`config.mk`:
```
export PLATFORM = ihp-sg13g2
export DESIGN_NAME = fu_issue_arbiter
export DESIGN_NICKNAME = d
export VERILOG_FILES = /design/src/rtl/fu_issue_arbiter.sv
export SDC_FILE = /design/constraint.sdc
export NUM_CORES = 1
export LEC_CHECK = 0
export BUFFER_PORTS_ARGS = -buffer_cell sg13g2_buf_4
export CAP_MARGIN = 20
export CORE_MARGIN = 20
export CORE_UTILIZATION = 70
export DETAILED_ROUTE_END_ITERATION = 7
export GPL_TIMING_DRIVEN = 0
export PLACE_DENSITY = 0.89
export SETUP_SLACK_MARGIN = 0.1
export SLEW_MARGIN = 20
export SYNTH_ARGS = -nofsm -noshare
export SYNTH_HDL_FRONTEND = slang
export SYNTH_SLANG_ARGS = --single-unit
```
`constraint.sdc`:
```
create_clock -name clk -period 6.5 [get_ports clk]
set_input_delay 0.325 -clock clk [delete_from_list [all_inputs] [get_ports clk]]
set_output_delay 0.325 -clock clk [all_outputs]
set_load 0.05 [all_outputs]
```
`src/rtl/fu_issue_arbiter.sv`:
```
// fu_issue_arbiter: per-FU round-robin issue select for a unified RS.
// Grants at most one ready entry per FU each cycle, masks entries granted
// in the previous cycle (the RS clears them one edge later), tracks the
// occupancy of the non-pipelined memory FU and flags bad FU numbers.
module fu_issue_arbiter #(
  parameter int RS_SIZE  = 16,
  parameter int RS_IDX   = 4,
  parameter int FU_SIZE  = 2,
  parameter int FU_ARRAY = 3,
  parameter int MEM_FU   = 2,
  parameter int MEM_LAT  = 3
) (
  input  logic                         clk,
  input  logic                         rstn,
  input  logic [RS_SIZE-1:0]           req_valid_in,
  input  logic [RS_SIZE*FU_SIZE-1:0]   req_fu_in,
  input  logic [FU_ARRAY-1:0]          fu_ready_from_FU_in,
  input  logic                         flush_in,
  output logic [FU_ARRAY-1:0]          grant_valid_out,
  output logic [FU_ARRAY*RS_IDX-1:0]   grant_idx_out,
  output logic [RS_SIZE-1:0]           grant_vec_out,
  output logic [1:0]                   issue_count_out,
  output logic                         no_issue_out,
  output logic                         mem_busy_out,
  output logic                         bad_fu_err_out
);

  localparam int BUSY_W = (MEM_LAT > 1) ? $clog2(MEM_LAT) : 1;

  logic [RS_IDX-1:0]   rr_ptr_r [FU_ARRAY];
  logic [BUSY_W-1:0]   busy_cnt_r;
  logic [BUSY_W-1:0]   busy_nxt_s;
  logic [RS_SIZE-1:0]  elig_s   [FU_ARRAY];
  logic [FU_ARRAY-1:0] sel_valid_s;
  logic [RS_IDX-1:0]   sel_idx_s [FU_ARRAY];
  logic [RS_SIZE-1:0]  sel_vec_s;
  logic                bad_s;

  // Number of FUs granted in one cycle.
  function automatic logic [1:0] count_ones(input logic [FU_ARRAY-1:0] v);
    logic [1:0] cnt;
    cnt = 2'd0;
    for (int i = 0; i < FU_ARRAY; i++) begin
      cnt = cnt + {1'b0, v[i]};
    end
    return cnt;
  endfunction

  // Per-FU eligibility; entries with an out-of-range FU number match no FU.
  always_comb begin
    bad_s = 1'b0;
    for (int f = 0; f < FU_ARRAY; f++) begin
      for (int e = 0; e < RS_SIZE; e++) begin
        elig_s[f][e] = req_valid_in[e] && !grant_vec_out[e] &&
                       ({1'b0, req_fu_in[e*FU_SIZE +: FU_SIZE]} == (FU_SIZE+1)'(f));
      end
    end
    for (int e = 0; e < RS_SIZE; e++) begin
      if (req_valid_in[e] &&
          ({1'b0, req_fu_in[e*FU_SIZE +: FU_SIZE]} >= (FU_SIZE+1)'(FU_ARRAY))) begin
        bad_s = 1'b1;
      end else begin
        bad_s = bad_s;
      end
    end
  end

  // Round-robin scan from each FU's pointer, wrapping modulo RS_SIZE.
  always_comb begin
    sel_valid_s = {FU_ARRAY{1'b0}};
    sel_vec_s   = {RS_SIZE{1'b0}};
    for (int f = 0; f < FU_ARRAY; f++) begin
      sel_idx_s[f] = {RS_IDX{1'b0}};
      for (int k = 0; k < RS_SIZE; k++) begin
        if (fu_ready_from_FU_in[f] &&
            ((f != MEM_FU) || (busy_cnt_r == {BUSY_W{1'b0}})) &&
            !sel_valid_s[f] && elig_s[f][rr_ptr_r[f] + RS_IDX'(k)]) begin
          sel_valid_s[f] = 1'b1;
          sel_idx_s[f]   = rr_ptr_r[f] + RS_IDX'(k);
        end else begin
          sel_valid_s[f] = sel_valid_s[f];
        end
      end
      if (sel_valid_s[f]) begin
        sel_vec_s[sel_idx_s[f]] = 1'b1;
      end else begin
        sel_vec_s = sel_vec_s;
      end
    end
  end

  // Memory FU occupancy: reload on grant, otherwise count down to zero.
  always_comb begin
    if (sel_valid_s[MEM_FU]) begin
      busy_nxt_s = BUSY_W'(MEM_LAT - 1);
    end else if (busy_cnt_r != {BUSY_W{1'b0}}) begin
      busy_nxt_s = busy_cnt_r - BUSY_W'(1);
    end else begin
      busy_nxt_s = busy_cnt_r;
    end
  end

  // Registered grants, pointers, occupancy and sticky error.
  always_ff @(posedge clk) begin
    if (!rstn) begin
      grant_valid_out <= {FU_ARRAY{1'b0}};
      grant_idx_out   <= {(FU_ARRAY*RS_IDX){1'b0}};
      grant_vec_out   <= {RS_SIZE{1'b0}};
      issue_count_out <= 2'd0;
      no_issue_out    <= 1'b1;
      mem_busy_out    <= 1'b0;
      bad_fu_err_out  <= 1'b0;
      busy_cnt_r      <= {BUSY_W{1'b0}};
      for (int f = 0; f < FU_ARRAY; f++) begin
        rr_ptr_r[f] <= {RS_IDX{1'b0}};
      end
    end else if (flush_in) begin
      grant_valid_out <= {FU_ARRAY{1'b0}};
      grant_vec_out   <= {RS_SIZE{1'b0}};
      issue_count_out <= 2'd0;
      no_issue_out    <= 1'b1;
      mem_busy_out    <= 1'b0;
      busy_cnt_r      <= {BUSY_W{1'b0}};
    end else begin
      grant_valid_out <= sel_valid_s;
      grant_vec_out   <= sel_vec_s;
      issue_count_out <= count_ones(sel_valid_s);
      no_issue_out    <= (sel_valid_s == {FU_ARRAY{1'b0}});
      busy_cnt_r      <= busy_nxt_s;
      mem_busy_out    <= (busy_nxt_s != {BUSY_W{1'b0}});
      if (bad_s) begin
        bad_fu_err_out <= 1'b1;
      end
      for (int f = 0; f < FU_ARRAY; f++) begin
        if (sel_valid_s[f]) begin
          grant_idx_out[f*RS_IDX +: RS_IDX] <= sel_idx_s[f];
          rr_ptr_r[f]                       <= sel_idx_s[f] + RS_IDX'(1);
        end
      end
    end
  end

endmodule

```
==> impl_metrics.tcl, run 1 <==
set metrics [dict create \
    antenna_found_initial 0 \
    hold_buffers 0 \
    drt_iter0_drc 1420 \
    synthTopCellsByArea "dfrbpq_1, mux4_1, nand3_1" \
    yosysUniqueCellTypes 45 \
    critPathArrivalTime_ns 3.97 \
    overflow 0 \
    hold_viol 0 \
    vias_per_cell 7.50 \
    num-nets-final 1778 \
    clk_pin_slew_ns 0.03 \
    grt_pass1_vias 12079 \
    critPathMaxFanout 8 \
    start_kind "register" \
    diodes 0 \
    core_area_um2 28000 \
    internal_power_mw 1.90 \
    slowest_stage "mux4_1" \
    die_x_um 209 \
    cts_resized 0 \
    critPathKind "register to register" \
    critical-path-max-stage-delay_ns 0.31 \
    period_needed_ns 3.93 \
    ys_warn_count 1 \
    tapCellCount 0 \
    powerDensity_nw_per_um2 161 \
    p_leak_nw 536 \
    reg2reg_from "rr_ptr_r[0][5]" \
    synth-main-ff-cell "dfrbpq_1" \
    grt_pass1_wl_mm 83.7 \
    ir_drop_mv 2.40 \
    combPwrFrac 0.783 \
    worst_skew_pair.late_latency_ns 0.18 \
    clock_skew_ns 0.00955 \
    finalCritPeriodShare 0.605 \
    cts.sinks 50 \
    hp-class "register to register" \
    dpl.hpwl_mm 46.6 \
    root_buffer "buf_8" \
    initial_core_util 0.714 \
    synth.most_common_cell "nand3_1" \
    numCtsBuffers 9 \
    yosysSeqAreaShare 0.122 \
    p_clk_frac 0.054 \
    grt.total_usage 0.163 \
    htreeDepth 3 \
    worstPathRequired_ns 6.54 \
    first_pass_iters 4 \
    synth_commonest_cells "nand3_1, nand2_1, nor2_1, buf_2, a22oi_1" \
    holdWs_ns 0.272 \
    synth_top_area_cell "dfrbpq_1" \
    worstSetupEndpointType "register" \
    routed-via-count 12958 \
    ys_ff_latch 50 \
    wl_mm 55.2 \
    drv_slew 0 \
    cts_setup_buffers 0 \
    ant_nets 0 \
    dieArea_um2 43700 \
    finalSetupViolCount 0 \
    gp_congestion 0.600 \
    layout-drive-gt1-share 0.191 \
    clockBufferDepth 2 \
    synthCells 1543 \
    syn_to_final_growth_pct 9.42 \
    wl_per_cell_um 32.0 \
    io_buffers 56 \
    outcome "finished clean" \
    yosysTopAreaCellShare 0.122 \
    synth_area_per_cell_um2 13.0 \
    rsz0062_at_grt "no" \
    switchingPower_mw 1.63 \
    cts_tree "done" \
    fp.dieH_um 209 \
    pwr-share-seq 0.163 \
    max-cap-violations 0 \
    drc 0 \
    tightest_slew_ns 0.392 \
    crit_start "rr_ptr_r[0][5]" \
    fmax_mhz 254 \
    slew_headroom 0.844 \
    min_from "busy_cnt_r[0]" \
    fin_tns_setup_ns 0 \
    syn_area_um2 20000 \
    grt_start_max_net_pins 9 \
    rows 44 \
    pin_count 90 \
    cp_common_cell "buf_1" \
    p_sw_frac 0.461 \
    fanout_violations 0 \
]
power groups by stage:
stage	clock network, mW	logic [mW]	registers, mW
after global placement	0	2.56	0.577
after floorplan	0	1.95	0.654
final	0.192	2.76	0.575
after detailed placement	0	2.68	0.579
after global routing	0.204	2.92	0.580
after CTS	0.194	2.69	0.575
stage by stage:
| stage | cells | util | power (mW) | instance area, um2 | setup slack, ns |
|---|---|---|---|---|---|
| 6_report | 1728 | 0.781 | 3.53 | 21900 | 2.57 |
| 5_1_grt | 1728 | 0.781 | 3.70 | 21900 | 2.37 |
| 4_1_cts | 1728 | 0.781 | 3.46 | 21900 | 2.63 |
| 3_5_place_dp | 1713 | 0.772 | 3.26 | 21600 | 2.64 |
| 3_3_place_gp | 1648 | 0.756 | 3.13 | 21200 | 3.44 |
| 2_1_floorplan | 1592 | - | 2.60 | 20400 | 3.94 |
worst paths after layout:
path / endpoint / slack [ns] / cells after the start
hold / removal: busy_cnt_r[0] / 0.27 / 1
hold reg to reg: busy_cnt_r[0] / 0.27 / 1
setup reg to reg: grant_vec_out[5] / 2.57 / 25
setup / recovery: grant_vec_out[5] / 2.57 / 25
cells in the final DEF, fill, tap and decap left out, types with 52 or more instances in the layout:
master,n
nand3_1,135
buf_1,129
buf_4,118
a21oi_1,60
nand2b_1,52
nand2_1,116
buf_2,79
mux4_1,59
and2_1,72
nor2_1,104
o21ai_1,65
a22oi_1,76
state kept, by name, indices dropped and copies added, names as in the netlist:
signal           count
grant_vec_out       16
grant_idx_out       12
rr_ptr_r            12
issue_count_out      2
mem_busy_out         1
bad_fu_err_out       1
busy_cnt_r           2
no_issue_out         1
grant_valid_out      3
worst max-delay path, delay by kind of cell (launching register included):
family,cells,cell delay (ns)
buffers and inverters,14,2.01
and+or+nand+nor,5,0.74
muxes,2,0.43
AOI/OAI and AO/OA,4,0.41
DFF,1,0.20
layer usage:
metal	GRT usage	wire length, um	up-vias
Metal1	-	-	5902
Metal2	0.396	23900	5932
Metal3	0.249	23700	1075
Metal4	0.0259	7280	49
Metal5	0.000473	361	-
kinds of logic (layout without fill, tap and decap cells):
logic type | after synthesis | after routing | share of synthesized area
xor gates and xnor gates | 24 | 24 | 0.0174
muxes | 81 | 81 | 0.133
AOI/OAI and AO/OA | 279 | 279 | 0.152
DFF | 50 | 50 | 0.122
other | 1 | 50 | 0.000363
and+or+nand+nor | 801 | 801 | 0.387
buffers and inverters | 307 | 443 | 0.188
layout make-up:
| class | instances | area (um2) |
|---|---|---|
| Inverter | 52 | 312 |
| Clock buffer | 9 | 212 |
| Clock inverter | 6 | 32.7 |
| Buffer | 255 | 3460 |
| Fill cell | 1334 | 6130 |
| Sequential cell | 50 | 2450 |
| Tie cell | 50 | 363 |
| Timing Repair Buffer | 121 | 1280 |
| Multi-Input combinational cell | 1185 | 13800 |
Note: power is estimated with default switching activity, not from simulation.
==> inputs of run 2 (changes only) <==
--- a/config.mk
+++ b/config.mk
@@ -8,10 +8,10 @@
 export BUFFER_PORTS_ARGS = -buffer_cell sg13g2_buf_4
 export CAP_MARGIN = 20
 export CORE_MARGIN = 20
-export CORE_UTILIZATION = 70
+export CORE_UTILIZATION = 65
 export DETAILED_ROUTE_END_ITERATION = 7
 export GPL_TIMING_DRIVEN = 0
-export PLACE_DENSITY = 0.89
+export PLACE_DENSITY = 0.83
 export SETUP_SLACK_MARGIN = 0.1
 export SLEW_MARGIN = 20
 export SYNTH_ARGS = -nofsm -noshare
==> constraint.sdc (replaced) <==
create_clock -name clk -period 3.8 [get_ports clk]
set_input_delay 0.19 -clock clk [delete_from_list [all_inputs] [get_ports clk]]
set_output_delay 0.19 -clock clk [all_outputs]
set_load 0.05 [all_outputs]
==> run 2 against run 1 <==
Effect of this change:
- worst hold slack worse by 0.028 ns
- die area rose by 6.2%
- final cell count rose by 0.52%
- flip-flop and latch count is the same
- critical path depth down 4
- largest power group unchanged
- highest routed layer unchanged
==> impl_metrics.tcl, run 2 (synthesis gave the netlist of run 1 again) <==
set metrics [dict create \
    hold_buffers 0 \
    fin_cells 1737 \
    dpl.hpwl_mm 47.1 \
    worst_skew_pair.late_latency_ns 0.18 \
    pin_count 90 \
    fp.dieH_um 215 \
    largest_reg_flops 16 \
    reg2regPathDepth 21 \
    powerDensity_nw_per_um2 274 \
    num-nets-final 1787 \
    place_inst 1713 \
    wl_metal4_mm 6.81 \
    io_buffers 56 \
    wl_mm 56.1 \
    clockBufferDepth 2 \
    drc 0 \
    start_kind "register" \
    hp-class "input pin to register" \
    reg2reg_to "rr_ptr_r[0][3]" \
    slew_headroom 0.854 \
    ff2ff_setup_slack_ns 0.31 \
    cts_tree "done" \
    cts.sinks 50 \
    crit_start "rr_ptr_r[0][1]" \
    path_cells "buf_8, buf_1, buf_8, buf_1, buf_2, buf_2, mux4_1, a22oi_1, a21o_1, nand3_1, buf_4, nor4_2, a221oi_1, buf_4, buf_1, o21ai_1, a21oi_1, nor2_1, buf_4, nand3_1, nand4_1" \
    overflow 0 \
    grt_pass1_wl_mm 83.8 \
    numCtsBuffers 9 \
    reg2reg_from "rr_ptr_r[0][1]" \
    die_x_um 215 \
    fanout_violations 0 \
    critPathArrivalTime_ns 3.54 \
    grt_start_max_net_pins 9 \
    fin_area_um2 22000 \
    fin_ws_ns 0.313 \
    gp_congestion 0.578 \
    tightest_slew_ns 0.365 \
    htreeDepth 3 \
    layout-drive-gt1-share 0.202 \
    final_cell_mix "nand3_1, buf_1, buf_4, nand2_1, nor2_1" \
    routed-via-count 12832 \
    rows 45 \
    outcome "finished clean" \
    worstSetupEndpointType "register" \
    tapCellCount 0 \
    first_pass_iters 5 \
    ant_nets 0 \
    reg_top3 "grant_vec_out: 16 flops, grant_idx_out: 12 flops, rr_ptr_r: 12 flops" \
    critPathKind "register to register" \
    dieArea_um2 46400 \
    top_layer_used "Metal5" \
    layout_commonest_cell "nand3_1" \
    syn_to_final_growth_pct 9.95 \
    vias_per_cell 7.39 \
    drt-metal2-wl_mm 24.6 \
    root_buffer "buf_8" \
    initial_core_util 0.671 \
    finalSetupViolCount 0 \
    worstPathRequired_ns 3.85 \
    clock_skew_ns 0.00296 \
    period_needed_ns 3.49 \
    clk_pin_slew_ns 0.03 \
    worstSetupEndpoint "rr_ptr_r[0][3]" \
    fmax_mhz 287 \
    p_leak_nw 629 \
    diodes 0 \
    place_ws_ns -0.0876 \
    drt_iter0_drc 1149 \
    critPathMaxFanout 8 \
    slowest_stage "mux4_1" \
    rsz0062_at_grt "no" \
    critical-path-max-stage-delay_ns 0.30 \
    grt.total_usage 0.158 \
    max-cap-violations 0 \
    antenna_found_initial 0 \
    wl_metal3_mm 24.2 \
    finalCritPeriodShare 0.918 \
    top_register "grant_vec_out" \
    core_area_um2 29800 \
    place_area_um2 21600 \
    grt_pass1_vias 11894 \
    wl_per_cell_um 32.3 \
    drv_slew 0 \
    ir_drop_mv 5.08 \
    hold_viol 0 \
]
-- run 2: cell types whose count changed in the layout (fill, tap and decap cells not counted), sizes merged --
cell and change:
buf +9
-- run 2: worst min path at each step --
stage | from | endpoint | slack, ns | depth (start not counted)
2_1_floorplan | busy_cnt_r[0] | busy_cnt_r[0] | 0.25 | 1
3_3_place_gp | busy_cnt_r[0] | busy_cnt_r[0] | 0.26 | 1
3_5_place_dp | grant_idx_out[8] | grant_idx_out[8] | 0.28 | 2
4_1_cts | rstn | bad_fu_err_out | 0.23 | 3
5_1_grt | rstn | bad_fu_err_out | 0.24 | 3
6_report | rstn | bad_fu_err_out | 0.24 | 3
-- run 2: final cells by class --
class                      count  area (um2)
multi-input combinational   1185       13800
fill                        1523        7810
buffer                       255        3460
sequential                    50        2450
timing repair buffer         130        1390
tie                           50         363
inverter                      52         312
clock buffer                   9         212
clock inverter                 6        32.7
-- run 2: timing repair --
action,in CTS,in global routing
endpoints found under the setup margin,13,22
gates resized for setup,6,13
pin swaps,0,8
setup buffers,0,9
-- run 2: critical path: cells and delay by family, from the launching register on --
kind            cells  cell delay (ns)
buf+inv            10             1.55
compound gates      5             0.66
simple gates        5             0.65
mux                 1             0.30
flops               1             0.21
-- run 2: per-stage QoR --
stage | power [mW] | utilization | TNS, ns | hold slack (ns)
2_1_floorplan | 4.45 | - | 0 | 0.249
4_1_cts | 5.91 | 0.735 | 0 | 0.233
6_report | 6.02 | 0.738 | 0 | 0.244
3_3_place_gp | 5.39 | 0.710 | 0 | 0.263
5_1_grt | 6.35 | 0.738 | 0 | 0.238
3_5_place_dp | 5.57 | 0.726 | -0.565 | 0.279
-- run 2: metal layers --
layer	track usage	vias up
Metal1	-	5915
Metal2	0.383	5906
Metal3	0.245	964
Metal4	0.0172	47
Metal5	0.00183	-
-- run 2: report_power, final --
part	internal, mW	switching, mW	total (mW)
clock	0.179	0.144	0.324
sequential	0.915	0.0676	0.983
combinational	2.17	2.54	4.72
==> inputs of run 3 (changes only) <==
--- a/config.mk
+++ b/config.mk
@@ -7,8 +7,10 @@
 export LEC_CHECK = 0
 export BUFFER_PORTS_ARGS = -buffer_cell sg13g2_buf_4
 export CAP_MARGIN = 20
+export CELL_PAD_IN_SITES_DETAIL_PLACEMENT = 0
+export CELL_PAD_IN_SITES_GLOBAL_PLACEMENT = 2
 export CORE_MARGIN = 20
-export CORE_UTILIZATION = 65
+export CORE_UTILIZATION = 41
 export DETAILED_ROUTE_END_ITERATION = 7
 export GPL_TIMING_DRIVEN = 0
 export PLACE_DENSITY = 0.83
==> run 3 against run 2 <==
Effect of this change:
- total power grew 1.8%
- first-iteration DRC count shrank 15%
- worst setup slack lost 0.047 ns
- clock power grew 6%
- flip-flop and latch count is the same
- core utilization shrank 27 points
- maximum frequency shrank 1.3%
- die area grew 47%
- critical endpoint unchanged
- largest cell class unchanged
==> impl_metrics.tcl, run 3 (synthesis gave the netlist of run 1 again) <==
set metrics [dict create \
    switchingPower_mw 2.85 \
    final_cell_mix "nand3_1, buf_4, buf_1, nand2_1, nor2_1" \
    fp.dieH_um 261 \
    wl_mm 62.9 \
    grt_pass1_wl_mm 90.9 \
    hp-class "input pin to register" \
    reg_top3 "grant_vec_out: 16 flops, grant_idx_out: 12 flops, rr_ptr_r: 12 flops" \
    fmax_mhz 283 \
    p_clk_frac 0.056 \
    p_total_mw 6.13 \
    grt_start_max_net_pins 9 \
    path_cells "buf_8, buf_1, buf_8, buf_1, buf_2, buf_2, mux4_1, a22oi_1, a21o_1, nand3_1, buf_4, nor4_2, a221oi_1, buf_4, buf_1, o21ai_1, a21oi_1, nor2_1, buf_4, nand3_1, nand4_1" \
    internal_power_mw 3.28 \
    max-cap-violations 0 \
    place_ws_ns -0.125 \
    worst_skew_pair.late_latency_ns 0.18 \
    place_inst 1713 \
    fin_tns_setup_ns 0 \
    grt_pass1_vias 11999 \
    top_register "grant_vec_out" \
    cts_tree "done" \
    vias_per_cell 7.07 \
    first_pass_iters 5 \
    critPathMaxFanout 8 \
    root_buffer "buf_8" \
    powerDensity_nw_per_um2 278 \
    ir_drop_mv 4.66 \
    finalSetupViolCount 0 \
    slew_headroom 0.821 \
    fin_cells 1738 \
    htreeDepth 3 \
    gp_congestion 0.520 \
    ant_nets 0 \
    critPathArrivalTime_ns 3.59 \
    drc 0 \
    rows 57 \
    clk_pin_slew_ns 0.04 \
    critical-path-max-stage-delay_ns 0.28 \
    wl_per_cell_um 36.2 \
    numCtsBuffers 9 \
    num-nets-final 1788 \
    pwr-share-seq 0.161 \
    rsz0062_at_grt "no" \
    largest_reg_flops 16 \
    cts.sinks 50 \
    antenna_found_initial 0 \
    initial_core_util 0.421 \
    start_kind "register" \
    p_leak_nw 1710 \
    worstPathRequired_ns 3.86 \
    fanout_violations 0 \
    core_area_um2 47500 \
    tapCellCount 0 \
    p_sw_frac 0.465 \
    dpl.hpwl_mm 53.6 \
    slowest_stage "mux4_1" \
    worstSetupEndpointType "register" \
    die_x_um 261 \
    fin_area_um2 22000 \
    clockBufferDepth 2 \
    overflow 0 \
    clock_skew_ns 0.00834 \
    layout-drive-gt1-share 0.203 \
    layout_commonest_cell "nand3_1" \
    outcome "finished clean" \
    combPwrFrac 0.783 \
    io_buffers 56 \
    dieArea_um2 68100 \
    syn_to_final_growth_pct 10.1 \
    drt_iter0_drc 982 \
    tightest_slew_ns 0.449 \
    drv_slew 0 \
    grt.total_usage 0.118 \
    diodes 0 \
    period_needed_ns 3.53 \
    place_area_um2 21600 \
    critPathKind "register to register" \
    pin_count 90 \
    hold_viol 0 \
    routed-via-count 12290 \
    finalCritPeriodShare 0.930 \
    fin_ws_ns 0.266 \
]
[run 3: cell count changes in the layout (fill, tap and decap cells not counted), sizes merged]
cell | previous run | this run
buf | 394 | 395
[run 3: path summary, 6_finish.rpt]
| check | from | end | slack, ns | depth (start not counted) |
|---|---|---|---|---|
| worst max-delay path | rr_ptr_r[0][1] | rr_ptr_r[0][3] | 0.27 | 21 |
| worst max register to register | rr_ptr_r[0][1] | rr_ptr_r[0][3] | 0.27 | 21 |
| worst min-delay path | rstn | bad_fu_err_out | 0.23 | 3 |
| worst min register to register | busy_cnt_r[0] | busy_cnt_r[0] | 0.28 | 1 |
[run 3: stage by stage]
stage	hold WS, ns	util
3_3_place_gp	0.262	0.446
3_5_place_dp	0.270	0.456
5_1_grt	0.218	0.464
6_report	0.232	0.464
4_1_cts	0.207	0.462
2_1_floorplan	0.249	-
[run 3: area by class of cell]
| type | instances | area (um2) |
|---|---|---|
| fillers | 3047 | 25400 |
| multi-input cells | 1185 | 13800 |
| plain buffers | 255 | 3460 |
| flip-flops and latches | 50 | 2450 |
| repair buffers | 131 | 1410 |
| tie cells | 50 | 363 |
| inverters | 52 | 312 |
| clock buffers | 9 | 212 |
| clock inverters | 6 | 32.7 |
[run 3: timing repair]
action,in CTS,in global routing
setup endpoints to repair,17,21
hold buffers,0,0
setup buffers,1,9
pin swaps,1,7
resized for setup,6,15
[run 3: power by group through the flow]
| stage | sequential (mW) | clock [mW] | combinational, mW |
|---|---|---|---|
| after floorplan | 1.12 | 0 | 3.34 |
| after global placement | 0.994 | 0 | 4.60 |
| after detailed placement | 0.996 | 0 | 4.70 |
| after CTS | 0.988 | 0.350 | 4.72 |
| after global routing | 0.996 | 0.368 | 5.14 |
| final | 0.987 | 0.343 | 4.80 |
[run 3: per-layer routing]
metal	track usage	vias to the layer above	wire length (um)
Metal1	-	5925	-
Metal2	0.285	5875	31200
Metal3	0.193	476	28500
Metal4	0.00335	14	3010
Metal5	0	-	167
[run 3: worst max-delay path: cells and delay by family (launching register included)]
kind | cells | cell delay [ns]
AO/OA/AOI/OAI | 5 | 0.65
multiplexers | 1 | 0.28
flip-flops | 1 | 0.22
AND/OR/NAND/NOR | 5 | 0.69
buffers and inverters | 10 | 1.55
